This run uses the ASAP7 PDK with modified .lib files. The gates' delay, capacitance and power values were changed, so the results differ from those of the original ASAP7. The other PDK files (.lef, .gds, wire RC) are unchanged.

File: src/rtl/ysyx_22040931_div_ctrl_pkg.sv
// rtl/ysyx_22040931_div_ctrl_pkg.sv - shared types, states and operand helpers for the divide sequencer
package ysyx_22040931_div_ctrl_pkg;

  localparam int XLEN = 64;

  localparam logic [2:0] IDLE  = 3'd0;
  localparam logic [2:0] ISSUE = 3'd1;
  localparam logic [2:0] WAIT  = 3'd2;
  localparam logic [2:0] FIX   = 3'd3;
  localparam logic [2:0] HOLD  = 3'd4;

  localparam logic [63:0] MIN_NEG64 = 64'h8000_0000_0000_0000;
  localparam logic [31:0] MIN_NEG32 = 32'h8000_0000;

  typedef struct packed {
    logic w;
    logic is_signed;
    logic rem;
  } div_op_t;

  // W ops see only the low word, widened according to signedness.
  function automatic logic [XLEN-1:0] ext_operand(input logic [XLEN-1:0] x, input logic w,
                                                  input logic sgn);
    if (!w) return x;
    return {{32{sgn & x[31]}}, x[31:0]};
  endfunction

  function automatic logic [XLEN-1:0] w_ext(input logic [XLEN-1:0] x, input logic w);
    return w ? {{32{x[31]}}, x[31:0]} : x;
  endfunction

endpackage

File: src/rtl/ysyx_22040931_div_ctrl_if.sv
// rtl/ysyx_22040931_div_ctrl_if.sv - ID/EX request and result handshake of the divide sequencer
interface ysyx_22040931_div_ctrl_if;

  logic                                       in_valid;
  logic                                       in_ready;
  logic                                       in_w;
  logic                                       in_signed;
  logic                                       in_rem;
  logic [ysyx_22040931_div_ctrl_pkg::XLEN-1:0] in_dividend;
  logic [ysyx_22040931_div_ctrl_pkg::XLEN-1:0] in_divisor;
  logic                                       out_valid;
  logic                                       out_ready;
  logic [ysyx_22040931_div_ctrl_pkg::XLEN-1:0] out_result;

  modport master (
    output in_valid, in_w, in_signed, in_rem, in_dividend, in_divisor, out_ready,
    input  in_ready, out_valid, out_result
  );

  modport slave (
    input  in_valid, in_w, in_signed, in_rem, in_dividend, in_divisor, out_ready,
    output in_ready, out_valid, out_result
  );

endinterface

File: src/rtl/ysyx_22040931_div_sign_fix.sv
// rtl/ysyx_22040931_div_sign_fix.sv - operand magnitudes for the core and sign/W restore of its results
module ysyx_22040931_div_sign_fix
  import ysyx_22040931_div_ctrl_pkg::*;
(
  input  logic [XLEN-1:0] in_dividend,
  input  logic [XLEN-1:0] in_divisor,
  input  logic            in_signed,
  output logic [XLEN-1:0] mag_dividend,
  output logic [XLEN-1:0] mag_divisor,
  input  logic            op_w,
  input  logic            op_signed,
  input  logic            dividend_neg,
  input  logic            divisor_neg,
  input  logic [XLEN-1:0] core_quot,
  input  logic [XLEN-1:0] core_rem,
  output logic [XLEN-1:0] fix_quot,
  output logic [XLEN-1:0] fix_rem
);

  logic neg_quot;
  logic neg_rem;

  assign mag_dividend = (in_signed & in_dividend[XLEN-1]) ? -in_dividend : in_dividend;
  assign mag_divisor  = (in_signed & in_divisor[XLEN-1])  ? -in_divisor  : in_divisor;

  // Remainder follows the dividend sign; quotient is negative when signs differ.
  assign neg_quot = op_signed & (dividend_neg ^ divisor_neg);
  assign neg_rem  = op_signed & dividend_neg;

  assign fix_quot = w_ext(neg_quot ? -core_quot : core_quot, op_w);
  assign fix_rem  = w_ext(neg_rem  ? -core_rem  : core_rem,  op_w);

endmodule

File: src/rtl/ysyx_22040931_div_ctrl.sv
// rtl/ysyx_22040931_div_ctrl.sv - divide sequencer between ID/EX and the iterative divider core
// Result reuse of the last core computation is built when YSYX_22040931_DIV_REUSE_EN is defined.
module ysyx_22040931_div_ctrl
  import ysyx_22040931_div_ctrl_pkg::*;
(
  input  logic                     clock,
  input  logic                     reset,
  input  logic                     flush,
  ysyx_22040931_div_ctrl_if.slave  io,
  output logic                     core_start,
  output logic                     core_flush,
  output logic                     core_w,
  output logic [XLEN-1:0]          core_dividend,
  output logic [XLEN-1:0]          core_divisor,
  input  logic                     core_done,
  input  logic [XLEN-1:0]          core_quot,
  input  logic [XLEN-1:0]          core_rem,
  output logic                     busy
);

  logic [2:0]      state;
  div_op_t         op;
  logic [XLEN-1:0] dvd_q, dvs_q, quot_q, rem_q;
  logic [XLEN-1:0] a_dvd, a_dvs, mag_dvd, mag_dvs, fix_quot, fix_rem;
  logic [XLEN-1:0] min_neg, spec_quot, spec_rem, spec_result, hit_result;
  logic            accept, div_zero, overflow, special, hit;

  assign a_dvd = ext_operand(io.in_dividend, io.in_w, io.in_signed);
  assign a_dvs = ext_operand(io.in_divisor,  io.in_w, io.in_signed);

  assign min_neg  = io.in_w ? {{32{1'b1}}, MIN_NEG32} : MIN_NEG64;
  assign div_zero = (a_dvs == '0);
  assign overflow = io.in_signed & (a_dvs == {XLEN{1'b1}}) & (a_dvd == min_neg);
  assign special  = div_zero | overflow;

  assign spec_quot   = div_zero ? {XLEN{1'b1}} : a_dvd;
  assign spec_rem    = div_zero ? a_dvd : '0;
  assign spec_result = w_ext(io.in_rem ? spec_rem : spec_quot, io.in_w);

  assign io.in_ready  = (state == IDLE);
  assign io.out_valid = (state == HOLD);
  assign busy         = (state != IDLE);
  assign core_start   = (state == ISSUE);
  // A redirect in the same cycle as a request wins; the request is simply not taken.
  assign accept       = io.in_valid & io.in_ready & ~flush;

  ysyx_22040931_div_sign_fix u_sign_fix (
    .in_dividend  (a_dvd),
    .in_divisor   (a_dvs),
    .in_signed    (io.in_signed),
    .mag_dividend (mag_dvd),
    .mag_divisor  (mag_dvs),
    .op_w         (op.w),
    .op_signed    (op.is_signed),
    .dividend_neg (dvd_q[XLEN-1]),
    .divisor_neg  (dvs_q[XLEN-1]),
    .core_quot    (quot_q),
    .core_rem     (rem_q),
    .fix_quot     (fix_quot),
    .fix_rem      (fix_rem)
  );

`ifdef YSYX_22040931_DIV_REUSE_EN
  logic            cache_valid, cache_signed, cache_w;
  logic [XLEN-1:0] cache_dvd, cache_dvs, cache_quot, cache_rem;

  always_ff @(posedge clock or negedge reset) begin
    if (!reset) begin
      cache_valid  <= 1'b0;
      cache_signed <= 1'b0;
      cache_w      <= 1'b0;
      cache_dvd    <= '0;
      cache_dvs    <= '0;
      cache_quot   <= '0;
      cache_rem    <= '0;
    end else if (state == FIX) begin
      cache_valid  <= 1'b1;
      cache_signed <= op.is_signed;
      cache_w      <= op.w;
      cache_dvd    <= dvd_q;
      cache_dvs    <= dvs_q;
      cache_quot   <= fix_quot;
      cache_rem    <= fix_rem;
    end
  end

  assign hit = cache_valid & (cache_dvd == a_dvd) & (cache_dvs == a_dvs) &
               (cache_signed == io.in_signed) & (cache_w == io.in_w);
  assign hit_result = io.in_rem ? cache_rem : cache_quot;
`else
  assign hit        = 1'b0;
  assign hit_result = '0;
`endif

  always_ff @(posedge clock or negedge reset) begin
    if (!reset) begin
      state         <= IDLE;
      op            <= '0;
      dvd_q         <= '0;
      dvs_q         <= '0;
      quot_q        <= '0;
      rem_q         <= '0;
      core_flush    <= 1'b0;
      core_w        <= 1'b0;
      core_dividend <= '0;
      core_divisor  <= '0;
      io.out_result <= '0;
    end else begin
      core_flush <= flush & ((state == ISSUE) | (state == WAIT));
      if (flush) begin
        state <= IDLE;
      end else begin
        case (state)
          IDLE: if (accept) begin
            op    <= '{w: io.in_w, is_signed: io.in_signed, rem: io.in_rem};
            dvd_q <= a_dvd;
            dvs_q <= a_dvs;
            if (special) begin
              io.out_result <= spec_result;
              state         <= HOLD;
            end else if (hit) begin
              io.out_result <= hit_result;
              state         <= HOLD;
            end else begin
              core_dividend <= mag_dvd;
              core_divisor  <= mag_dvs;
              core_w        <= io.in_w;
              state         <= ISSUE;
            end
          end
          ISSUE: state <= WAIT;
          WAIT: if (core_done) begin
            quot_q <= core_quot;
            rem_q  <= core_rem;
            state  <= FIX;
          end
          FIX: begin
            io.out_result <= op.rem ? fix_rem : fix_quot;
            state         <= HOLD;
          end
          HOLD: if (io.out_ready) state <= IDLE;
          default: state <= IDLE;
        endcase
      end
    end
  end

endmodule

File: src/flat_wrapper.sv
// flat-port wrapper written by rule: the top's interface ports become plain ports
module ysyx_22040931_div_ctrl_flat import ysyx_22040931_div_ctrl_pkg::*;
  (clock, reset, flush, core_start, core_flush, core_w, core_dividend, core_divisor, core_done, core_quot, core_rem, busy, io_in_valid, io_in_w, io_in_signed, io_in_rem, io_in_dividend, io_in_divisor, io_out_ready, io_in_ready, io_out_valid, io_out_result);
  ysyx_22040931_div_ctrl_if io_i ();
  input  logic clock;
  input  logic reset;
  input  logic flush;
  output logic core_start;
  output logic core_flush;
  output logic core_w;
  output logic [XLEN-1:0] core_dividend;
  output logic [XLEN-1:0] core_divisor;
  input  logic core_done;
  input  logic [XLEN-1:0] core_quot;
  input  logic [XLEN-1:0] core_rem;
  output logic busy;
  input wire logic [$bits(io_i.in_valid)-1:0] io_in_valid;
  input wire logic [$bits(io_i.in_w)-1:0] io_in_w;
  input wire logic [$bits(io_i.in_signed)-1:0] io_in_signed;
  input wire logic [$bits(io_i.in_rem)-1:0] io_in_rem;
  input wire logic [$bits(io_i.in_dividend)-1:0] io_in_dividend;
  input wire logic [$bits(io_i.in_divisor)-1:0] io_in_divisor;
  input wire logic [$bits(io_i.out_ready)-1:0] io_out_ready;
  output wire logic [$bits(io_i.in_ready)-1:0] io_in_ready;
  output wire logic [$bits(io_i.out_valid)-1:0] io_out_valid;
  output wire logic [$bits(io_i.out_result)-1:0] io_out_result;
  assign io_i.in_valid = io_in_valid;
  assign io_i.in_w = io_in_w;
  assign io_i.in_signed = io_in_signed;
  assign io_i.in_rem = io_in_rem;
  assign io_i.in_dividend = io_in_dividend;
  assign io_i.in_divisor = io_in_divisor;
  assign io_i.out_ready = io_out_ready;
  assign io_in_ready = io_i.in_ready;
  assign io_out_valid = io_i.out_valid;
  assign io_out_result = io_i.out_result;
  ysyx_22040931_div_ctrl u_core (.clock(clock), .reset(reset), .flush(flush), .io(io_i), .core_start(core_start), .core_flush(core_flush), .core_w(core_w), .core_dividend(core_dividend), .core_divisor(core_divisor), .core_done(core_done), .core_quot(core_quot), .core_rem(core_rem), .busy(busy));
endmodule
File: config.mk
export PLATFORM = asap7
export DESIGN_NAME = ysyx_22040931_div_ctrl_flat
export DESIGN_NICKNAME = d
export VERILOG_FILES = /design/src/rtl/ysyx_22040931_div_ctrl_pkg.sv /design/src/rtl/ysyx_22040931_div_ctrl_if.sv /design/src/rtl/ysyx_22040931_div_sign_fix.sv /design/src/rtl/ysyx_22040931_div_ctrl.sv /design/src/flat_wrapper.sv
export SDC_FILE = /design/constraint.sdc
export NUM_CORES = 1
export LEC_CHECK = 0
export BUFFER_PORTS_ARGS = -buffer_cell BUFx3_ASAP7_75t_R
export CAP_MARGIN = 20
export CORE_MARGIN = 1
export CORE_UTILIZATION = 50
export CORNER = WC
export CTS_CLUSTER_DIAMETER = 25
export CTS_CLUSTER_SIZE = 30
export DETAILED_ROUTE_END_ITERATION = 7
export PLACE_DENSITY = 0.76
export SLEW_MARGIN = 20
export SYNTH_ARGS = -nofsm -noshare
export SYNTH_HDL_FRONTEND = slang
export SYNTH_SLANG_ARGS = --single-unit
export WC_NLDM_LIB_FILES = /design/modified/asap7sc7p5t_AO_RVT_SS_nldm_211120.lib /design/modified/asap7sc7p5t_INVBUF_RVT_SS_nldm_220122.lib /design/modified/asap7sc7p5t_OA_RVT_SS_nldm_211120.lib /design/modified/asap7sc7p5t_SIMPLE_RVT_SS_nldm_211120.lib /design/modified/asap7sc7p5t_SEQ_RVT_SS_nldm_220123.lib
File: constraint.sdc
# times in ps, capacitances in fF
create_clock -name clock -period 890 [get_ports clock]
set_input_delay 89 -clock clock [delete_from_list [all_inputs] [get_ports clock]]
set_output_delay 89 -clock clock [all_outputs]
set_load 1 [all_outputs]
File: asap7_excerpts/config.mk
# Excerpt of asap7/config.mk
# The design's config.mk overrides what is set with ?=.
export DONT_USE_CELLS          = *x1p*_ASAP7* *xp*_ASAP7*
export DONT_USE_CELLS          += SDF* ICG*
export IO_PLACER_H             ?= M4
export IO_PLACER_V             ?= M5
export PLACE_DENSITY ?= 0.60
export MIN_ROUTING_LAYER       ?= M2
export MIN_CLK_ROUTING_LAYER   ?= M4
export MAX_ROUTING_LAYER       ?= M7
File: asap7_excerpts/tech.lef
# Excerpt of asap7/lef/asap7_tech_1x_201209.lef
LAYER M1
  TYPE ROUTING ;
  DIRECTION VERTICAL ;
  PITCH 0.036 ;
  WIDTH 0.018 ;
END M1
LAYER M2
  TYPE ROUTING ;
  DIRECTION HORIZONTAL ;
  WIDTH 0.018 ;
  PITCH 0.045 0.036 ;
END M2
LAYER M3
  TYPE ROUTING ;
  DIRECTION VERTICAL ;
  PITCH 0.036 ;
  WIDTH 0.018 ;
END M3
LAYER M4
  TYPE ROUTING ;
  DIRECTION HORIZONTAL ;
  PITCH 0.048 ;
  WIDTH 0.024 ;
END M4
LAYER M5
  TYPE ROUTING ;
  DIRECTION VERTICAL ;
  PITCH 0.048 ;
  WIDTH 0.024 ;
END M5
LAYER M6
  TYPE ROUTING ;
  DIRECTION HORIZONTAL ;
  PITCH 0.064 ;
  WIDTH 0.032 ;
END M6
LAYER M7
  TYPE ROUTING ;
  DIRECTION VERTICAL ;
  PITCH 0.064 ;
  WIDTH 0.032 ;
  TYPE ROUTING ;
  DIRECTION VERTICAL ;
END M7
# Excerpt of asap7/lef/asap7sc7p5t_28_R_1x_220121a.lef
SITE asap7sc7p5t
  CLASS CORE ;
  SIZE 0.054 BY 0.270 ;
END asap7sc7p5t
File: asap7_excerpts/setRC.tcl
# Excerpt of asap7/setRC.tcl
# kohm/um and fF/um, for estimates until the routed wires are extracted.
set_layer_rc -layer M2 -resistance 4.62311E-02 -capacitance 1.84542E-01
set_layer_rc -layer M3 -resistance 3.63251E-02 -capacitance 1.53955E-01
set_layer_rc -layer M4 -resistance 2.03083E-02 -capacitance 1.89434E-01
set_layer_rc -layer M5 -resistance 1.93005E-02 -capacitance 1.71593E-01
set_layer_rc -layer M6 -resistance 1.18619E-02 -capacitance 1.76146E-01
set_layer_rc -layer M7 -resistance 1.25311E-02 -capacitance 1.47030E-01
set_wire_rc -signal -resistance 3.23151E-02 -capacitance 1.73323E-01
set_wire_rc -clock -resistance 5.13971E-02 -capacitance 1.44549E-01
File: asap7_excerpts/modified/cells.lib
/* modified .lib: these are not the original PDK's values */
/* Excerpt of the modified library that the flow read. Cells: for some kinds of gate, the type with
   the most total area after synthesis (run 1). It also covers part of the worst setup path after
   layout (run 1). Some of that path's arcs have their delay table, with only the index points near
   the path's slews and loads. Of an arc's conditions, only those that set its delay on the path are
   kept. Further tables are examples, with their first few index points only. Units and nominal
   conditions, the same in each file, are given once. Everything else is left out. */
/* /design/modified/asap7sc7p5t_AO_RVT_SS_nldm_211120.lib (modified) */
library (asap7sc7p5t_AO_RVT_SS_nldm_211120) {
  delay_model : table_lookup;
  capacitive_load_unit (1,ff);
  leakage_power_unit : "1pW";
  time_unit : "1ps";
  voltage_unit : "1V";
  input_threshold_pct_fall : 50;
  input_threshold_pct_rise : 50;
  nom_voltage : 0.63;
  output_threshold_pct_fall : 50;
  output_threshold_pct_rise : 50;
  slew_lower_threshold_pct_fall : 10;
  slew_lower_threshold_pct_rise : 10;
  slew_upper_threshold_pct_fall : 90;
  slew_upper_threshold_pct_rise : 90;
  lu_table_template (delay_template_7x7_x1) {
    variable_1 : input_net_transition;
    variable_2 : total_output_net_capacitance;
  }
  power_lut_template (power_template_7x7_x1) {
    variable_1 : input_transition_time;
    variable_2 : total_output_net_capacitance;
  }
  cell (AO21x1_ASAP7_75t_R) {
    area : 0.08748;
    leakage_power () {
      value : 1100.94;
    }
    pin (Y) {
      direction : output;
      function : "(A1 * A2) + (B)";
      internal_power () {
        related_pin : "B";
        when : "(!A1 * !A2)";
        rise_power (power_template_7x7_x1) {
          index_1 ("5, 10, 20");
          index_2 ("0.72, 1.44, 2.88");
          values ( \
            "0.0933012, 0.0963619, 0.098701", \
            "0.0905985, 0.0937777, 0.0963378", \
            "0.0856295, 0.0884424, 0.0916275" \
          );
        }
      }
    }
    pin (A1) {
      direction : input;
      capacitance : 0.442475;
    }
    pin (A2) {
      direction : input;
      capacitance : 0.454297;
    }
    pin (B) {
      direction : input;
      capacitance : 0.455061;
    }
  }
  cell (AO33x2_ASAP7_75t_R) {
    area : 0.1458;
    pin (Y) {
      direction : output;
      function : "(A1 * A2 * A3) + (B1 * B2 * B3)";
      timing () {
        related_pin : "B2";
        timing_sense : positive_unate;
        timing_type : combinational;
        when : "(A1 * A2 * !A3 * B1 * B3)";
        cell_fall (delay_template_7x7_x1) {
          index_1 ("20, 40");
          index_2 ("1.44, 2.88, 5.76");
          values ( \
            "71.3897, 78.8165, 90.4175", \
            "78.0206, 85.4494, 97.0256" \
          );
        }
      }
    }
    pin (A1) {
      direction : input;
      capacitance : 0.393156;
    }
    pin (A2) {
      direction : input;
      capacitance : 0.339764;
    }
    pin (A3) {
      direction : input;
      capacitance : 0.368747;
    }
    pin (B1) {
      direction : input;
      capacitance : 0.421529;
    }
    pin (B2) {
      direction : input;
      capacitance : 0.371859;
    }
    pin (B3) {
      direction : input;
      capacitance : 0.389694;
    }
  }
}
/* /design/modified/asap7sc7p5t_INVBUF_RVT_SS_nldm_220122.lib (modified) */
library (asap7sc7p5t_INVBUF_RVT_SS_nldm_211120) {
  lu_table_template (delay_template_7x7_x1) {
    variable_1 : input_net_transition;
    variable_2 : total_output_net_capacitance;
  }
  cell (BUFx2_ASAP7_75t_R) {
    area : 0.0729;
    leakage_power () {
      value : 678.924;
    }
    pin (Y) {
      direction : output;
      function : "A";
    }
    pin (A) {
      direction : input;
      capacitance : 0.59767;
    }
  }
  cell (BUFx3_ASAP7_75t_R) {
    area : 0.08748;
    pin (Y) {
      direction : output;
      function : "A";
      timing () {
        related_pin : "A";
        timing_sense : positive_unate;
        timing_type : combinational;
        cell_rise (delay_template_7x7_x1) {
          index_1 ("80, 160");
          index_2 ("5.76, 11.52");
          values ( \
            "86.9184, 107.296", \
            "109.472, 129.762" \
          );
        }
      }
    }
    pin (A) {
      direction : input;
      capacitance : 0.693494;
    }
  }
  cell (BUFx6f_ASAP7_75t_R) {
    area : 0.1458;
    pin (Y) {
      direction : output;
      function : "A";
      timing () {
        related_pin : "A";
        timing_sense : positive_unate;
        timing_type : combinational;
        cell_rise (delay_template_7x7_x1) {
          index_1 ("40, 80, 160");
          index_2 ("11.52, 23.04, 46.08");
          values ( \
            "69.0739, 89.3845, 129.331", \
            "84.393, 104.783, 144.812", \
            "106.179, 126.634, 166.581" \
          );
        }
      }
    }
    pin (A) {
      direction : input;
      capacitance : 1.3207;
    }
  }
  cell (INVx1_ASAP7_75t_R) {
    area : 0.04374;
    leakage_power () {
      value : 396.008;
    }
    pin (Y) {
      direction : output;
      function : "!A";
      timing () {
        related_pin : "A";
        timing_sense : negative_unate;
        timing_type : combinational;
        cell_rise (delay_template_7x7_x1) {
          index_1 ("5, 10, 20");
          index_2 ("0.72, 1.44");
          values ( \
            "13.8111, 20.3264", \
            "16.2706, 22.8309", \
            "21.1419, 27.84" \
          );
        }
      }
    }
    pin (A) {
      direction : input;
      capacitance : 0.61928;
    }
  }
}
/* /design/modified/asap7sc7p5t_OA_RVT_SS_nldm_211120.lib (modified) */
library (asap7sc7p5t_OA_RVT_SS_nldm_211120) {
  lu_table_template (delay_template_7x7_x1) {
    variable_1 : input_net_transition;
    variable_2 : total_output_net_capacitance;
  }
  power_lut_template (power_template_7x7_x1) {
    variable_1 : input_transition_time;
    variable_2 : total_output_net_capacitance;
  }
  cell (OA21x2_ASAP7_75t_R) {
    area : 0.10206;
    leakage_power () {
      value : 1372.62;
    }
    pin (Y) {
      direction : output;
      function : "(A1 * B) + (A2 * B)";
      internal_power () {
        related_pin : "B";
        when : "(!A1 * A2)";
        rise_power (power_template_7x7_x1) {
          index_1 ("5, 10");
          index_2 ("1.44, 2.88, 5.76");
          values ( \
            "0.134901, 0.140827, 0.146348", \
            "0.133013, 0.138731, 0.144347" \
          );
        }
      }
    }
    pin (A1) {
      direction : input;
      capacitance : 0.630996;
    }
    pin (A2) {
      direction : input;
      capacitance : 0.667797;
    }
    pin (B) {
      direction : input;
      capacitance : 0.653878;
    }
  }
  cell (OAI21x1_ASAP7_75t_R) {
    area : 0.11664;
    pin (Y) {
      direction : output;
      function : "(!A1 * !A2) + (!B)";
      timing () {
        related_pin : "B";
        timing_sense : negative_unate;
        timing_type : combinational;
        when : "(!A1 * A2)";
        cell_fall (delay_template_7x7_x1) {
          index_1 ("80, 160");
          index_2 ("0.72, 1.44, 2.88");
          values ( \
            "37.9237, 46.1649, 59.4489", \
            "50.4907, 61.4706, 79.4943" \
          );
        }
      }
    }
    pin (A1) {
      direction : input;
      capacitance : 1.26474;
    }
    pin (A2) {
      direction : input;
      capacitance : 1.07547;
    }
    pin (B) {
      direction : input;
      capacitance : 1.4361;
    }
  }
}
/* /design/modified/asap7sc7p5t_SIMPLE_RVT_SS_nldm_211120.lib (modified) */
library (asap7sc7p5t_SIMPLE_RVT_SS_nldm_211120) {
  lu_table_template (delay_template_7x7_x1) {
    variable_1 : input_net_transition;
    variable_2 : total_output_net_capacitance;
  }
  cell (AND2x2_ASAP7_75t_R) {
    area : 0.08748;
    leakage_power () {
      value : 858.215;
    }
    pin (Y) {
      direction : output;
      function : "(A * B)";
      timing () {
        related_pin : "A";
        timing_sense : positive_unate;
        timing_type : combinational;
        cell_rise (delay_template_7x7_x1) {
          index_1 ("5, 10");
          index_2 ("1.44, 2.88, 5.76");
          values ( \
            "29.1815, 35.0328, 45.3385", \
            "30.6521, 36.5004, 46.8134" \
          );
        }
      }
    }
    pin (A) {
      direction : input;
      capacitance : 0.54147;
    }
    pin (B) {
      direction : input;
      capacitance : 0.593369;
    }
  }
  cell (NAND2x1_ASAP7_75t_R) {
    area : 0.08748;
    leakage_power () {
      value : 642.537;
    }
    pin (Y) {
      direction : output;
      function : "(!A) + (!B)";
      timing () {
        related_pin : "A";
        timing_sense : negative_unate;
        timing_type : combinational;
        cell_rise (delay_template_7x7_x1) {
          index_1 ("5, 10");
          index_2 ("0.72, 1.44");
          values ( \
            "22.7953, 30.0233", \
            "25.2991, 32.5893" \
          );
        }
      }
    }
    pin (A) {
      direction : input;
      capacitance : 0.869405;
    }
    pin (B) {
      direction : input;
      capacitance : 0.868977;
    }
  }
  cell (NOR2x1_ASAP7_75t_R) {
    area : 0.08748;
    leakage_power () {
      value : 838.569;
    }
    pin (Y) {
      direction : output;
      function : "(!A * !B)";
      timing () {
        related_pin : "A";
        timing_sense : negative_unate;
        timing_type : combinational;
        cell_rise (delay_template_7x7_x1) {
          index_1 ("5, 10, 20");
          index_2 ("0.72, 1.44");
          values ( \
            "20.0804, 26.7765", \
            "22.4306, 29.1764", \
            "26.4992, 33.2954" \
          );
        }
      }
    }
    pin (A) {
      direction : input;
      capacitance : 0.949607;
    }
    pin (B) {
      direction : input;
      capacitance : 0.965211;
    }
  }
  cell (OR2x2_ASAP7_75t_R) {
    area : 0.08748;
    pin (Y) {
      direction : output;
      function : "(A) + (B)";
      timing () {
        related_pin : "B";
        timing_sense : positive_unate;
        timing_type : combinational;
        cell_rise (delay_template_7x7_x1) {
          index_1 ("40, 80, 160");
          index_2 ("5.76, 11.52");
          values ( \
            "85.1007, 115.147", \
            "102.568, 132.72", \
            "127.373, 157.325" \
          );
        }
      }
    }
    pin (A) {
      direction : input;
      capacitance : 0.501416;
    }
    pin (B) {
      direction : input;
      capacitance : 0.51603;
    }
  }
  cell (OR3x1_ASAP7_75t_R) {
    area : 0.08748;
    leakage_power () {
      value : 420.609;
    }
    pin (Y) {
      direction : output;
      function : "(A) + (B) + (C)";
    }
    pin (A) {
      direction : input;
      capacitance : 0.58213;
    }
    pin (B) {
      direction : input;
      capacitance : 0.541557;
    }
    pin (C) {
      direction : input;
      capacitance : 0.542109;
    }
  }
  cell (TIEHIx1_ASAP7_75t_R) {
    area : 0.04374;
    leakage_power () {
      value : 0.440123;
    }
    pin (H) {
      direction : output;
      function : "1";
    }
  }
  cell (XNOR2x2_ASAP7_75t_R) {
    area : 0.16038;
    leakage_power () {
      value : 2131.97;
    }
    pin (Y) {
      direction : output;
      function : "(A * B) + (!A * !B)";
      timing () {
        related_pin : "A";
        timing_sense : positive_unate;
        timing_type : combinational;
        when : "B";
        cell_rise (delay_template_7x7_x1) {
          index_1 ("5, 10, 20");
          index_2 ("1.44, 2.88, 5.76");
          values ( \
            "45.1163, 53.4425, 67.8287", \
            "46.9886, 55.3178, 69.7054", \
            "50.6789, 58.9928, 73.3849" \
          );
        }
      }
    }
    pin (A) {
      direction : input;
      capacitance : 0.965344;
    }
    pin (B) {
      direction : input;
      capacitance : 0.918906;
    }
  }
}
/* /design/modified/asap7sc7p5t_SEQ_RVT_SS_nldm_220123.lib (modified) */
library (asap7sc7p5t_SEQ_RVT_SS_nldm_220123) {
  lu_table_template (delay_template_7x7) {
    variable_1 : input_net_transition;
    variable_2 : total_output_net_capacitance;
  }
  power_lut_template (passive_power_template_7x1) {
    variable_1 : input_transition_time;
  }
  cell (DFFASRHQNx1_ASAP7_75t_R) {
    area : 0.37908;
    leakage_power () {
      value : 1601.76;
    }
    pin (QN) {
      direction : output;
      function : "IQN";
      timing () {
        related_pin : "CLK";
        timing_sense : non_unate;
        timing_type : rising_edge;
        cell_rise (delay_template_7x7) {
          index_1 ("40, 80, 160");
          index_2 ("2.88, 5.76");
          values ( \
            "113.905, 137.12", \
            "125.243, 148.458", \
            "141.27, 164.47" \
          );
        }
      }
    }
    pin (CLK) {
      direction : input;
      capacitance : 0.555497;
      internal_power () {
        when : "(!D * !RESETN * !SETN * !QN)";
        rise_power (passive_power_template_7x1) {
          index_1 ("5, 10, 20");
          values ( \
            "0.169814, 0.168557, 0.166565" \
          );
        }
      }
    }
    pin (D) {
      direction : input;
      capacitance : 0.675598;
    }
    pin (RESETN) {
      direction : input;
      capacitance : 0.901152;
    }
    pin (SETN) {
      direction : input;
      capacitance : 1.3138;
    }
    ff (IQN,IQNN) {
      clear : "!SETN";
      clocked_on : "CLK";
      next_state : "!D";
      preset : "!RESETN";
    }
  }
}
Results with the modified .lib:
---- Word-level counts from Yosys, hierarchy flattened ----
Cells that the tools add are included.
Widths: inputs -> output; s select.
cells by class
  add/subtract/negate cells ............... 4
  equality and inequality tests ........... 11
  multiplexer cells ....................... 23
  bitwise operators ....................... 16
  reductions and logical operators ........ 9
operators with widths
  kind                  count
  $mux 64               15
  $neg 64->64           4
  $pmux 64 s2           1
  $eq 64x64->1          1
  $eq 64x64->1 const B  1
  $logic_not 64->1      1
  $mux 63               1
  $mux 3                5
  $pmux 3 s5            1
  $and 1x1->1           11
  $ne 3x3->1 const B    3
  $reduce_and 3->1      3
  $reduce_and 4->1      2
  $eq 3x2->1 const B    2
  $ne 2x2->1 const B    2
  $eq 3x1->1 const B    1
  $eq 3x3->1 const B    1
  $logic_not 3->1       1
  $reduce_bool 3->1     1
  $not 1->1             2
  $or 1x1->1            2
  $reduce_bool 2->1     1
  $xor 1x1->1           1
storage, ports and cells
  register bits after elaboration ......... 456
  logic and storage cells ................. 76

---- Depth between registers and ports, before layout ----
Gate-level depths: netlist (run 1).
  word-level depth ........................ 10
  depth in mapped cells ................... 11
  mapped depth without buffers ............ 8

---- By module ----
A second synthesis (run 1) with hierarchy kept.
unflattened totals
  cells, all modules ...................... 3114
  area, all modules ....................... 392.727 um^2
modules (own cells, without submodules)
  module                      instances  cells an instance  area an instance (um^2)  sequential area each (um^2)
  ysyx_22040931_div_ctrl      1          2067               275.183                  125.096
  ysyx_22040931_div_sign_fix  1          1047               117.544                  0.000

---- Least setup slack after synthesis (run 1) ----
OpenSTA, ideal clock, no wires.
  path type ............................... input port to flip-flop
  from .................................... input io_in_divisor[4]
  to ...................................... register, netlist name u_core.io.out_result[4]
  library setup time ...................... 43.8 ps
  arrival ................................. 909.6 ps
  data required time ...................... 846.2 ps
  slack ................................... -63.4 ps
  stages on the path ...................... 9
  path through ............................ OR5x2 > OR4x1 > BUFx6f > OR3x1 > BUFx6f > OR3x2 > OA211x2 > OR4x1 > OAI21x1
on the way
  word-level cells in the longest chain between the ends .. 8
  elaborated cells on any way between the ends .. 15
  classes of those cells .................. eq/ne: 2; mux: 8; bitwise: 3; reduce/logical: 2
ends and longest elaborated chain
  element                            line                                                        RTL
  from (decl)                        flat_wrapper.sv:22                                          input wire logic [$bits(io_i.in_divisor)-1:0] io_in_divisor;
  $mux 64 (*)                        ysyx_22040931_div_ctrl_pkg.sv:25                            return {{32{sgn & x[31]}}, x[31:0]};
  $logic_not 64->1                   ysyx_22040931_div_ctrl.sv:32                                assign div_zero = (a_dvs == '0);
  $mux 64, on equally long branches  ysyx_22040931_div_ctrl.sv:36, ysyx_22040931_div_ctrl.sv:37
  $mux 64                            ysyx_22040931_div_ctrl.sv:38                                assign spec_result = w_ext(io.in_rem ? spec_rem : spec_quot, io.in_w);
  $mux 64                            ysyx_22040931_div_ctrl_pkg.sv:29                            return w ? {{32{x[31]}}, x[31:0]} : x;
  $mux 64                            ysyx_22040931_div_ctrl.sv:118                               if (special) begin
  $mux 64                            ysyx_22040931_div_ctrl.sv:114                               IDLE: if (accept) begin
  $pmux 64 s2                        ysyx_22040931_div_ctrl.sv:113                               case (state)
Mark *: on every way between the ends. The rest lies on a longest branch, timed or not. The select of a mux whose other input is x is not followed.
A chain may end at the register's enable or synchronous reset.

---- Worst setup path in the final report (run 1) ----
  from .................................... register u_core.dvd_q[63]
  to ...................................... register, netlist name u_core.io.out_result[56]
on the way
  word-level cells in the longest chain between the ends .. 6
  elaborated cells on any way between the ends .. 9
  classes of those cells .................. mux: 6; bitwise: 3
ends and longest elaborated chain
  element                 line                              RTL
  from (decl)             ysyx_22040931_div_ctrl.sv:23      logic [XLEN-1:0] dvd_q, dvs_q, quot_q, rem_q;
  from (signal assigned)  ysyx_22040931_div_ctrl.sv:116     dvd_q <= a_dvd;
  $xor 1x1->1             ysyx_22040931_div_sign_fix.sv:27  assign neg_quot = op_signed & (dividend_neg ^ divisor_neg);
  $and 1x1->1             ysyx_22040931_div_sign_fix.sv:27
  $mux 64                 ysyx_22040931_div_sign_fix.sv:30  assign fix_quot = w_ext(neg_quot ? -core_quot : core_quot, op_w);
  $mux 64                 ysyx_22040931_div_ctrl_pkg.sv:29
  $mux 64 (*)             ysyx_22040931_div_ctrl.sv:138     io.out_result <= op.rem ? fix_rem : fix_quot;
  $pmux 64 s2 (*)         ysyx_22040931_div_ctrl.sv:113
Mark *: on every way between the ends. The rest lies on a longest branch, timed or not.

---- Use of the excerpt's cells after synthesis (run 1) ----
cells by type
  library cell      count  total area (um^2)
  DFFASRHQNx1       330    125.096
  AO21x1            347    30.356
  OA21x2            246    25.107
  XNOR2x2           124    19.887
  BUFx2             199    14.507
  OR3x1             151    13.209
  AND2x2            147    12.860
  INVx1             280    12.247
  NOR2x1            117    10.235
  NAND2x1           82     7.173
  OAI21x1           60     6.998
  OR2x2             49     4.287
  BUFx3             14     1.225
  AO33x2            4      0.583
  BUFx6f            3      0.437
  TIEHIx1           1      0.044
  other types (30)  781    95.980
  total             2935   380.232

---- Slew, load and delay along the final worst setup path (run 1) ----
Extracted parasitics: loads include the wires, and delays are computed at the effective capacitance, not at the whole load.
start of the path
  path type ............................... flip-flop to flip-flop
  clock arrival at the launching flip-flop .. 225.9 ps
arcs
  library cell  timing arc  edges         wire delay to the input (ps)  input transition (ps)  load (fF)  arc delay (ps)
  DFFASRHQNx1   CLK to QN   rise to rise  0.0                           54.8                   5.08       135.5
  OR2x2         B to Y      rise to rise  0.3                           98.6                   8.96       123.5
  BUFx3         A to Y      rise to rise  3.1                           119.4                  7.01       102.1
  BUFx6f        A to Y      rise to rise  0.9                           68.1                   23.93      96.1
  AO21x1        B to Y      rise to rise  12.3                          115.7                  5.13       81.9
  OAI21x1       B to Y      rise to fall  0.6                           92.9                   1.94       53.5
  OR4x1         D to Y      fall to fall  0.1                           58.8                   0.65       104.4
  AO33x2        B2 to Y     fall to fall  0.1                           37.0                   1.41       76.8
  AOI22x1       B1 to Y     fall to rise  0.2                           27.4                   0.77       27.3
end of the path
  arrival ................................. 1044.9 ps
  data required time ...................... 1070.8 ps
  slack ................................... 26.0 ps

Results with the modified .lib:
==> results of run 1 <==
-- cell type report --
class | count | area, um2
timing repair buffer | 1129 | 94.4
tap | 253 | 7.38
sequential | 330 | 125
fill | 3886 | 266
inverter | 280 | 12.3
multi-input combinational | 2107 | 227
clock buffer | 15 | 4.37
tie | 330 | 14.4
-- worst min path at each step --
stage / endpoint / slack [ps] / depth (start not counted) / startpoint
floorplan: u_core.core_dividend[0]$_DFFE_PN0P_ / 60 / 0 / reset
global placement: u_core.io.out_result[54]$_DFFE_PN0P_ / 89 / 1 / u_core.io.out_result[54]$_DFFE_PN0P_
detailed placement: u_core.io.out_result[37]$_DFFE_PN0P_ / 89 / 1 / u_core.io.out_result[37]$_DFFE_PN0P_
CTS: u_core.core_divisor[36]$_DFFE_PN0P_ / 0.2 / 5 / io_in_divisor[36]
global route: u_core.state[1]$_DFFE_PN0P_ / 0.02 / 4 / flush
finish: u_core.state[1]$_DFFE_PN0P_ / 6 / 4 / flush
-- metal layers --
layer	vias up	share of wire, %	GRT usage, %
M3	3660	48	34.6
M1	12600	-	-
M4	472	16	5.08
M2	19200	31	38.3
M5	6	4.7	4.30
M6	0	0.032	0
M7	-	0	0
-- power breakdown --
group	switching [W]	total [W]	leakage (nW)	internal [W]
clock network	0.000132	0.000239	34.1	0.000107
registers	0.000207	0.000686	330	0.000479
logic	0.000752	0.00163	1950	0.000879
total	0.00109	0.00256	2320	0.00147
-- synthesized netlist by cell type (2+ instances only) --
library cell               n  area, um2
AO33x2_ASAP7_75t_R         4      0.583
BUFx6f_ASAP7_75t_R         3      0.437
OA211x2_ASAP7_75t_R       65       7.58
DFFASRHQNx1_ASAP7_75t_R  330        125
NOR2x1_ASAP7_75t_R       117       10.2
AOI22x1_ASAP7_75t_R       36       5.25
AND5x1_ASAP7_75t_R        54       6.30
OA31x2_ASAP7_75t_R        21       4.59
AO221x1_ASAP7_75t_R        8       1.17
AND2x2_ASAP7_75t_R       147       12.9
AO32x1_ASAP7_75t_R        15       1.75
INVx1_ASAP7_75t_R        280       12.2
XNOR2x2_ASAP7_75t_R      124       19.9
NAND2x1_ASAP7_75t_R       82       7.17
AOI21x1_ASAP7_75t_R      113       13.2
OR2x4_ASAP7_75t_R          4      0.467
AOI211x1_ASAP7_75t_R      13       2.27
OR4x1_ASAP7_75t_R         89       9.08
AO31x2_ASAP7_75t_R        14       3.27
OR3x1_ASAP7_75t_R        151       13.2
BUFx2_ASAP7_75t_R        199       14.5
AO222x2_ASAP7_75t_R        3      0.525
BUFx3_ASAP7_75t_R         14       1.22
OR2x2_ASAP7_75t_R         49       4.29
XOR2x2_ASAP7_75t_R        56       8.98
AO211x2_ASAP7_75t_R        5       1.17
NOR3x1_ASAP7_75t_R         8       1.28
OA21x2_ASAP7_75t_R       246       25.1
OAI21x1_ASAP7_75t_R       60       7.00
AO22x1_ASAP7_75t_R         8       1.05
AND3x1_ASAP7_75t_R        90       7.87
OR5x1_ASAP7_75t_R         16       1.87
OR4x2_ASAP7_75t_R          3      0.350
OR5x2_ASAP7_75t_R          2      0.262
AND4x1_ASAP7_75t_R       125       12.8
AO21x1_ASAP7_75t_R       347       30.4
NAND3x1_ASAP7_75t_R       20       3.21
OA33x2_ASAP7_75t_R         3      0.437
OA22x2_ASAP7_75t_R         4      0.583
-- worst register-to-register path, stage by stage, from the launching register on --
cell and delay, ps:
DFFASRHQNx1_ASAP7_75t_R 136, OR2x2_ASAP7_75t_R 124, BUFx3_ASAP7_75t_R 105, BUFx6f_ASAP7_75t_R 97, AO21x1_ASAP7_75t_R 94, OAI21x1_ASAP7_75t_R 54
OR4x1_ASAP7_75t_R 105, AO33x2_ASAP7_75t_R 77, AOI22x1_ASAP7_75t_R 28
-- cell families after synthesis --
group           Yosys count  synth area share, %
simple gates            960                 24.1
compound gates          967                 27.9
flops                   330                 32.9
other cells               1               0.0115
xor+xnor                180                 7.59
buf+inv                 497                 7.50
-- stage by stage --
step           utilization [%]  area [um2]  setup TNS [ps]
2_1_floorplan                -         396           -1033
3_3_place_gp              59.6         448           -3088
3_5_place_dp              59.6         448           -3294
4_1_cts                   64.2         482               0
5_1_grt                   64.5         485               0
6_report                  64.5         485               0
-- placed cells by master, fill, tap and decap left out, types with 4 or more instances in the layout --
cell / netlist / layout
BUFx2_ASAP7_75t_R: 199 / 594
BUFx3_ASAP7_75t_R: 14 / 483
AO21x1_ASAP7_75t_R: 347 / 347
DFFASRHQNx1_ASAP7_75t_R: 330 / 330
TIEHIx1_ASAP7_75t_R: 1 / 330
INVx1_ASAP7_75t_R: 280 / 277
OA21x2_ASAP7_75t_R: 246 / 246
OR3x1_ASAP7_75t_R: 151 / 151
AND2x2_ASAP7_75t_R: 147 / 147
AND4x1_ASAP7_75t_R: 125 / 125
XNOR2x2_ASAP7_75t_R: 124 / 124
NOR2x1_ASAP7_75t_R: 117 / 116
AOI21x1_ASAP7_75t_R: 113 / 113
AND3x1_ASAP7_75t_R: 90 / 90
OR4x1_ASAP7_75t_R: 89 / 89
NAND2x1_ASAP7_75t_R: 82 / 81
OA211x2_ASAP7_75t_R: 65 / 65
OAI21x1_ASAP7_75t_R: 60 / 60
XOR2x2_ASAP7_75t_R: 56 / 56
AND5x1_ASAP7_75t_R: 54 / 54
OR2x2_ASAP7_75t_R: 49 / 49
AOI22x1_ASAP7_75t_R: 36 / 36
BUFx6f_ASAP7_75t_R: 3 / 29
OA31x2_ASAP7_75t_R: 21 / 21
NAND3x1_ASAP7_75t_R: 20 / 20
OR5x1_ASAP7_75t_R: 16 / 16
AO32x1_ASAP7_75t_R: 15 / 15
AO31x2_ASAP7_75t_R: 14 / 14
AOI211x1_ASAP7_75t_R: 13 / 13
BUFx16f_ASAP7_75t_R: 0 / 13
BUFx10_ASAP7_75t_R: 0 / 9
NOR3x1_ASAP7_75t_R: 8 / 8
AO221x1_ASAP7_75t_R: 8 / 8
AO22x1_ASAP7_75t_R: 8 / 8
BUFx5_ASAP7_75t_R: 0 / 6
AO211x2_ASAP7_75t_R: 5 / 5
OR2x4_ASAP7_75t_R: 4 / 4
AO33x2_ASAP7_75t_R: 4 / 4
OA22x2_ASAP7_75t_R: 4 / 4
BUFx8_ASAP7_75t_R: 0 / 4
-- timing repair --
item	CTS	global route
endpoints found under the hold margin	250	14
hold buffers	416	2
setup endpoints to repair	0	0
-- state kept, by name (all words and copies together) (netlist names) --
signal and count:
u_core.core_dividend 64, u_core.core_divisor 64, u_core.core_flush 1, u_core.core_w 1, u_core.dvd_q 1, u_core.dvs_q 1, u_core.io.out_result 64, u_core.op 3
u_core.quot_q 64, u_core.rem_q 64, u_core.state 3
==> results.md, run 1 <==
### Outcome
- result of the run: complete, no violations

### Setup path
- number of buffer and inverter instances along the worst setup path: 2
- cell with the largest stage delay on the worst path: DFFASRHQNx1_ASAP7_75t_R
- capture point of the worst reg-to-reg path: u_core.io.out_result[56]$_DFFE_PN0P_
- Worst Setup EP: u_core.io.out_result[56]$_DFFE_PN0P_
- cell breakdown of the critical path: OR2x2, BUFx3, BUFx6f, AO21x1, OAI21x1, OR4x1, AO33x2, AOI22x1
- WP data required: 1071 ps
- Crit. path cell count: 8
- startpoint class of the critical path: register
- reg-to-reg setup timing slack: 26 ps
- startpoint of the lowest-slack register-to-register path: u_core.dvd_q[63]$_DFFE_PN0P_
- Worst Setup SP: u_core.dvd_q[63]$_DFFE_PN0P_
- Worst path top cell family by delay: compound AO/OA/AOI/OAI gates
- Worst setup EP type: register
- reg2reg path depth: 8
- category of the critical setup timing path: register to register
- CP max stage delay: 136 ps
- signal arrival time at the worst endpoint: 1045 ps
- worst-path maximum fanout: 26

### STA
- final period demand of the worst path: 864 ps
- final hold violations: 0
- maximum clock frequency: 1160 MHz
- Max Clock Skew: 22.0 ps
- measured slew at the worst slew-check pin: 248 ps
- Final period util: 97.1%
- relative slew slack: 22.6%
- final setup vio count: 0
- final number of max-transition violations: 0
- post-layout worst setup margin: 26.0 ps
- RSZ-0062 raised after global routing: false
- worst hold slack: 6.33 ps

### Synthesis
- sequential fraction of the synthesis area: 32.9%
- distinct cell type count of the synthesized netlist: 46
- number of warnings printed during yosys synthesis: 1
- flop and latch count out of synthesis: 330
- Synth async-reset ratio: 100%
- cell count after synthesis: 2935
- mean instance size in the synthesized netlist: 0.130 um2
- cell area after synthesis: 380 um2
- predominant post-synthesis flop cell: DFFASRHQNx1_ASAP7_75t_R

### Die
- Floorplan Core Area: 751 um2
- I/O pin count: 463
- starting density of the core: 50.6%
- number of rows in the core area: 101
- Chip Width: 29.6 um
- die area: 875 um2
- chip height: 29.6 um

### Detailed routing
- Pre-antenna DRT Iters: 5
- routed wire length on M4: 2050 um
- WL M2: 3890 um
- final antenna-violating net count: 0
- DR iter-0 viols: 893
- Post-Route WL: 12700 um
- DRC errors left: 0
- Wirelength per Cell: 2.85 um
- routed wire length on M3: 6120 um
- count of vias placed by the detailed router: 35900
- Vias/cell: 8.09

### Placement
- number of buffer cells added on primary ports: 462
- Inst Count DP: 4001
- Setup WS pre-CTS: -83.0 ps
- global placer's final weighted congestion: 0.681
- DP Wirelength: 9660 um

### Power and ir drop
- post-layout total power: 0.00256 W
- total power divided by cell area: 5280 nW/um2
- leakage: 2320 nW
- VDD IR-drop max: 2.34 mV

### Global routing
- global-route wire length before repair: 18300 um
- maximum number of pins on one net before global-route repair: 77
- total global routing overflow: 0
- GRT Resource Usage Total: 16.8%
- number of global-route vias before repair: 31000

### Final layout
- net total in the final layout: 4457
- antenna diode instance count: 0
- non-filler instance count after layout: 4444
- proportion of layout cells with a drive suffix above 1: 45.4%
- area growth from synthesis to layout: 27.5%

### CTS
- Clock Latency Late Sink: 227 ps
- CTS max path bufs: 3
- Post-CTS Setup Inserts: 0
- maximum level of the CTS H-tree: 1
- cell at the root of the clock tree: BUFx8_ASAP7_75t_R
- CTS buffer count: 14
- clock-pin slew on the worst setup and hold paths: 55 ps
- sinks on the clock net: 330
- clock tree from TritonCTS: done

### Worst hold path
- class of the tightest hold or removal check: input pin to register

### Job
- max-cap violations: 0

(Power assumes the default switching activity.)
==> inputs of run 2 (changes only) <==
CORE_UTILIZATION = 53   (was 50)
PLACE_DENSITY = 0.8   (was 0.76)
SLEW_MARGIN = 10   (was 20)
Results with the modified .lib:
==> run 2 against run 1 <==
Compared with the run above: via count up 1.7%; worst hold slack better by 2.7 ps; worst setup slack worse by 10 ps; clock power about the same; combinational power about the same; sequential share of layout area rose by 0.079 points; clock skew is 2.7 ps higher; core utilization rose by 3.8 points; critical path type unchanged.
==> results.md, run 2 (synthesis gave the netlist of run 1 again) <==
### Die
- Chip Width: 28.8 um, -2.7%
- die area: 829 um2, -5.3%
- Floorplan Core Area: 707 um2, -5.8%
- chip height: 28.8 um, -2.7%
- number of rows in the core area: 98, -3.0%
- I/O pin count: 463, unchanged
- starting density of the core: 53.8%, +3.1 points

### STA
- maximum clock frequency: 1140 MHz, -1.2%
- relative slew slack: 13.9%, -8.7 points
- measured slew at the worst slew-check pin: 275 ps, +27.9 ps
- final setup vio count: 0, unchanged
- final hold violations: 0, unchanged
- Final period util: 98.2%, +1.1 points
- final number of max-transition violations: 0, unchanged
- Max Clock Skew: 24.7 ps, +2.71 ps
- RSZ-0062 raised after global routing: false
- final period demand of the worst path: 874 ps, +10.1 ps
- worst hold slack: 9.02 ps, +2.69 ps

### Detailed routing
- DRC errors left: 0, unchanged
- DR iter-0 viols: 1266, +42%
- final antenna-violating net count: 0, unchanged
- Post-Route WL: 12800 um, +1.4%
- Wirelength per Cell: 2.90 um, +1.7%
- Pre-antenna DRT Iters: 4, -1
- Vias/cell: 8.25, +2.0%
- count of vias placed by the detailed router: 36500, +1.7%

### CTS
- sinks on the clock net: 330, unchanged
- clock tree from TritonCTS: done
- CTS max path bufs: 3, unchanged
- cell at the root of the clock tree: BUFx8_ASAP7_75t_R
- Clock Latency Late Sink: 229 ps, +2 ps
- Post-CTS Setup Inserts: 0, unchanged
- maximum level of the CTS H-tree: 1, unchanged
- CTS buffer count: 14, unchanged
- clock-pin slew on the worst setup and hold paths: 54 ps, about the same

### Final layout
- area growth from synthesis to layout: 27.1%
- Final Instance Area: 483 um2, -0.31%
- filler cell count: 3614, -7.0%
- top library cells by usage in the layout, fill and taps aside: 594 x BUFx2_ASAP7_75t_R, 480 x BUFx3_ASAP7_75t_R, 347 x AO21x1_ASAP7_75t_R
- net total in the final layout: 4451, -0.13%
- non-filler instance count after layout: 4431, -0.29%
- end-of-flow core utilization: 68.3%, +3.8 points
- proportion of layout cells with a drive suffix above 1: 45.4%, -0.054 points
- antenna diode instance count: 0, unchanged
- most common library cell in the layout ignoring fill and taps: BUFx2_ASAP7_75t_R

### Placement
- placed instance area: 446 um2, -0.27%
- DP Wirelength: 9640 um, -0.25%
- Inst Count DP: 3986, -0.37%
- number of buffer cells added on primary ports: 462, unchanged
- global placer's final weighted congestion: 0.676, -0.69%

### Global routing
- maximum number of pins on one net before global-route repair: 88, +14%
- number of global-route vias before repair: 31300, +0.76%
- total global routing overflow: 0, unchanged
- global-route wire length before repair: 18500 um, +1.2%
- GRT Resource Usage Total: 17.8%, +0.96 points

### Outcome
- result of the run: complete, no violations

### Setup path
- WP data required: 1071 ps, about the same
- signal arrival time at the worst endpoint: 1055 ps, +11 ps
- reg-to-reg setup timing slack: 16 ps, -10 ps
- startpoint class of the critical path: register
- Worst setup EP type: register
- category of the critical setup timing path: register to register
- worst-path maximum fanout: 41, +58%

### Power and ir drop
- VDD IR-drop max: 3.56 mV, +52%
- leakage: 2300 nW, -0.59%
- total power divided by cell area: 5300 nW/um2, +0.36%
- post-layout total power: 0.00256 W, about the same

### Job
- max-cap violations: 0, unchanged

### Worst hold path
- class of the tightest hold or removal check: input pin to register

run 2: worst max-delay path, cell delays in order (launching register included):
cell,delay (ps)
DFFASRHQNx1_ASAP7_75t_R,141
OR2x2_ASAP7_75t_R,110
BUFx6f_ASAP7_75t_R,119
NOR2x1_ASAP7_75t_R,77
OR4x1_ASAP7_75t_R,155
OR4x1_ASAP7_75t_R,110
AO33x2_ASAP7_75t_R,83
AOI22x1_ASAP7_75t_R,28
run 2: cell type report:
class / count / area (um2) / area share (%)
Tie cell: 330 / 14.4 / 2.99
Clock buffer: 15 / 4.37 / 0.905
Tap cell: 246 / 7.17 / 1.48
Timing Repair Buffer: 1123 / 93.1 / 19.3
Multi-Input combinational cell: 2107 / 227 / 46.9
Inverter: 280 / 12.3 / 2.56
Sequential cell: 330 / 125 / 25.9
run 2: worst paths after layout:
kind                                                       from                                    to  cells after the start
setup / recovery                       u_core.op[1]$_DFFE_PN0P_  u_core.io.out_result[62]$_DFFE_PN0P_                      7
hold / removal                                            flush           u_core.core_flush$_DFF_PN0_                      4
setup reg to reg                       u_core.op[1]$_DFFE_PN0P_  u_core.io.out_result[62]$_DFFE_PN0P_                      7
hold reg to reg            u_core.io.out_result[44]$_DFFE_PN0P_  u_core.io.out_result[44]$_DFFE_PN0P_                      1
max in group asynchronous                                 reset   u_core.core_dividend[8]$_DFFE_PN0P_                      6
min in group asynchronous                                 reset         u_core.quot_q[29]$_DFFE_PN0P_                      4
run 2: repair_timing:
action | CTS | global route
endpoints found under the setup margin | 0 | 4
hold buffers | 422 | 4
hold endpoints to repair | 267 | 9
run 2: report_power, final:
| part | internal, W | switching (W) | total, W | leakage (nW) |
|---|---|---|---|---|
| clock | 0.000107 | 0.000132 | 0.000239 | 34.1 |
| sequential | 0.000479 | 0.000193 | 0.000672 | 330 |
| combinational | 0.000873 | 0.000773 | 0.00165 | 1940 |
| total | 0.00146 | 0.00110 | 0.00256 | 2300 |
run 2: per-layer routing:
layer / global-route usage, % / routed length (um) / part of all wire (%)
M4: 5.70 / 2210 / 17
M5: 5.63 / 719 / 5.6
M3: 36.0 / 6190 / 48
M6: 0.104 / 16 / 0.12
M2: 39.8 / 3700 / 29
M7: 0.0741 / 6 / 0.047
run 2: per-stage QoR:
stage,setup WS (ps),setup TNS (ps)
final,15.9,0
after CTS,25.2,0
after global routing,7.05,0
after detailed placement,-79.2,-6574
after global placement,-71.0,-5176
after floorplan,-63.0,-1033
==> inputs of run 3 (changes only) <==
BUFFER_PORTS_ARGS = default   (was -buffer_cell BUFx3_ASAP7_75t_R)
CORE_UTILIZATION = 58   (was 53)
DONT_BUFFER_PORTS = 1   (was default)
PLACE_DENSITY = 0.79   (was 0.8)
Results with the modified .lib:
==> run 3 against run 2 <==
Compared with the run above: the run now ends with negative setup slack unresolved; clock-buffer cell count is the same; worst hold slack lost 5.1 ps; worst setup slack lost 16 ps; sequential power grew 0.9%; maximum frequency shrank 1.8%; cell count shrank 5.6%; non-clock buffer count shrank 239; register-to-register slack lost 16 ps; critical path type unchanged; highest routed layer unchanged.
==> results.md, run 3 (synthesis gave the netlist of run 1 again) <==
### STA
- final period demand of the worst path: 890 ps, +16.0 ps
- post-layout worst setup margin: -0.126 ps, -16.0 ps
- Max Clock Skew: 26.3 ps, +1.62 ps
- Final period util: 100%, +1.8 points
- final hold violations: 0, unchanged
- Sum Neg Setup Slack: -0.126 ps, -0.126 ps
- measured slew at the worst slew-check pin: 304 ps, +28.4 ps
- final setup vio count: 1, +1
- final number of max-transition violations: 0, unchanged
- maximum clock frequency: 1120 MHz, -1.8%
- relative slew slack: 5.06%, -8.9 points
- RSZ-0062 raised after global routing: false

### Global routing
- number of global-route vias before repair: 30400, -2.8%
- global-route wire length before repair: 18200 um, -1.6%
- total global routing overflow: 0, unchanged
- GRT Resource Usage Total: 19.0%, +1.2 points
- maximum number of pins on one net before global-route repair: 150, +70%

### Setup path
- startpoint class of the critical path: register
- cell with the largest stage delay on the worst path: OR4x1_ASAP7_75t_R
- reg-to-reg setup timing slack: -0.1 ps, -16 ps
- Worst path top cell family by delay: simple AND/OR/NAND/NOR gates
- signal arrival time at the worst endpoint: 1113 ps, +58 ps
- capture point of the worst reg-to-reg path: u_core.io.out_result[36]$_DFFE_PN0P_
- reg2reg path depth: 8, +1
- WP data required: 1113 ps, +42 ps
- Worst setup EP type: register
- Crit. path cell count: 8, +1
- CP max stage delay: 156 ps, about the same
- startpoint of the lowest-slack register-to-register path: u_core.dvd_q[63]$_DFFE_PN0P_
- cell breakdown of the critical path: OR2x2, OR3x1, NOR2x1, OR4x1, BUFx6f, NAND2x1, AO22x1, AOI22x1
- worst-path maximum fanout: 12, -71%
- number of buffer and inverter instances along the worst setup path: 1, unchanged
- category of the critical setup timing path: register to register

### Final layout
- proportion of layout cells with a drive suffix above 1: 42.0%, -3.3 points
- most common library cell in the layout ignoring fill and taps: BUFx2_ASAP7_75t_R
- antenna diode instance count: 0, unchanged
- filler cell count: 2997, -17%
- top library cells by usage in the layout, fill and taps aside: 828 x BUFx2_ASAP7_75t_R, 347 x AO21x1_ASAP7_75t_R, 330 x DFFASRHQNx1_ASAP7_75t_R, 330 x TIEHIx1_ASAP7_75t_R, 277 x INVx1_ASAP7_75t_R
- net total in the final layout: 4212, -5.4%
- area growth from synthesis to layout: 20.7%

### Detailed routing
- count of vias placed by the detailed router: 35600, -2.7%
- Wirelength per Cell: 3.05 um, +5.3%
- Pre-antenna DRT Iters: 5, +1
- WL M2: 3450 um, -6.8%
- Vias/cell: 8.51, +3.1%
- routed wire length on M3: 5990 um, -3.2%
- final antenna-violating net count: 0, unchanged
- routed wire length on M4: 2460 um, +11%
- Post-Route WL: 12800 um, -0.66%
- DR iter-0 viols: 1284, +1.4%
- DRC errors left: 0, unchanged

### CTS
- CTS buffer count: 14, unchanged
- cell at the root of the clock tree: BUFx8_ASAP7_75t_R
- sinks on the clock net: 330, unchanged
- clock tree from TritonCTS: done
- CTS max path bufs: 3, unchanged
- Clock Latency Late Sink: 234 ps, +4 ps
- clock-pin slew on the worst setup and hold paths: 59 ps, +4 ps
- maximum level of the CTS H-tree: 1, unchanged

### Die
- number of rows in the core area: 94, -4.1%
- Floorplan Core Area: 648 um2, -8.3%
- chip height: 27.6 um, -4.1%
- Chip Width: 27.6 um, -4.1%
- starting density of the core: 58.7%, +4.9 points
- die area: 762 um2, -8.0%
- I/O pin count: 463, unchanged

### Placement
- number of buffer cells added on primary ports: 0, -100%
- Setup WS pre-CTS: -44.6 ps, +34.7 ps
- global placer's final weighted congestion: 0.687, +1.6%
- DP Wirelength: 8930 um, -7.4%

### Power and ir drop
- VDD IR-drop max: 2.81 mV, -21%
- total power divided by cell area: 5310 nW/um2, +0.32%
- leakage: 2170 nW, -6.0%

### Worst hold path
- cell depth of the worst min-delay path: 5, +1
- destination of the worst hold path: u_core.core_divisor[1]$_DFFE_PN0P_
- startpoint of the most critical hold path: io_in_divisor[0]
- class of the tightest hold or removal check: input pin to register

### Job
- max-cap violations: 0, unchanged

### Outcome
- result of the run: finished, violations left
- violations in the final reports: negative setup slack

[run 3: cell types whose count changed in the layout (fill, tap and decap cells not counted), sizes merged]
cell and change:
BUF -239
[run 3: final cells by class]
type                            instances  area, um2  share of cell area, %
Timing Repair Buffer                  884       69.3                   15.1
Sequential cell                       330        125                   27.2
Inverter                              280       12.3                   2.69
Tie cell                              330       14.4                   3.14
Clock buffer                           15       4.37                  0.953
Multi-Input combinational cell       2107        227                   49.4
Tap cell                              236       6.88                   1.50
[run 3: routing by layer]
layer  vias to the layer above  track usage, %  share of wire [%]
M4                         646            8.96                 19
M6                           4               0               0.17
M3                        4162            37.3                 47
M5                          41            6.96                6.4
M2                       18600            40.4                 27
M1                       12100               -                  -
M7                           -           0.117              0.071
[run 3: worst max path at each step]
| stage | end | slack [ps] | start |
|---|---|---|---|
| after floorplan | u_core.io.out_result[4]$_DFFE_PN0P_ | -63 | io_in_divisor[4] |
| after global placement | u_core.io.out_result[40]$_DFFE_PN0P_ | -38 | io_in_divisor[4] |
| after detailed placement | u_core.io.out_result[55]$_DFFE_PN0P_ | -45 | io_in_divisor[4] |
| after CTS | u_core.io.out_result[25]$_DFFE_PN0P_ | 4 | u_core.state[2]$_DFFE_PN0P_ |
| after global routing | u_core.io.out_result[62]$_DFFE_PN0P_ | 0.6 | u_core.dvd_q[63]$_DFFE_PN0P_ |
| final | u_core.io.out_result[36]$_DFFE_PN0P_ | -0.1 | u_core.dvd_q[63]$_DFFE_PN0P_ |
[run 3: what timing repair did]
action | 4_1_cts | 5_1_grt
resized for setup | 1 | 6
setup buffers | 0 | 4
hold buffers | 683 | 88
endpoints found under the hold margin | 463 | 48
endpoints found under the setup margin | 3 | 23
[run 3: stage by stage]
step | cells | utilization, % | total power (W) | instance area, um2 | hold slack, ps
after floorplan | 3264 | - | 0.00175 | 396 | 59.6
after CTS | 4088 | 69.6 | 0.00238 | 451 | -56.6
after global placement | 3390 | 61.3 | 0.00196 | 397 | 61.1
after global routing | 4182 | 70.8 | 0.00249 | 459 | 0.194
after detailed placement | 3390 | 61.3 | 0.00198 | 397 | 61.3
final | 4182 | 70.8 | 0.00244 | 459 | 3.94
[run 3: worst min-delay path, cell delays in order]
cell and delay [ps]:
AND2x2_ASAP7_75t_R 26, XNOR2x2_ASAP7_75t_R 45, BUFx2_ASAP7_75t_R 43, AOI21x1_ASAP7_75t_R 15, BUFx2_ASAP7_75t_R 44
[run 3: where the power goes]
part,switching (W),internal (W),leakage [nW]
Sequential,0.000199,0.000479,330
Combinational,0.000747,0.000774,1800
Clock,0.000132,0.000107,34.1
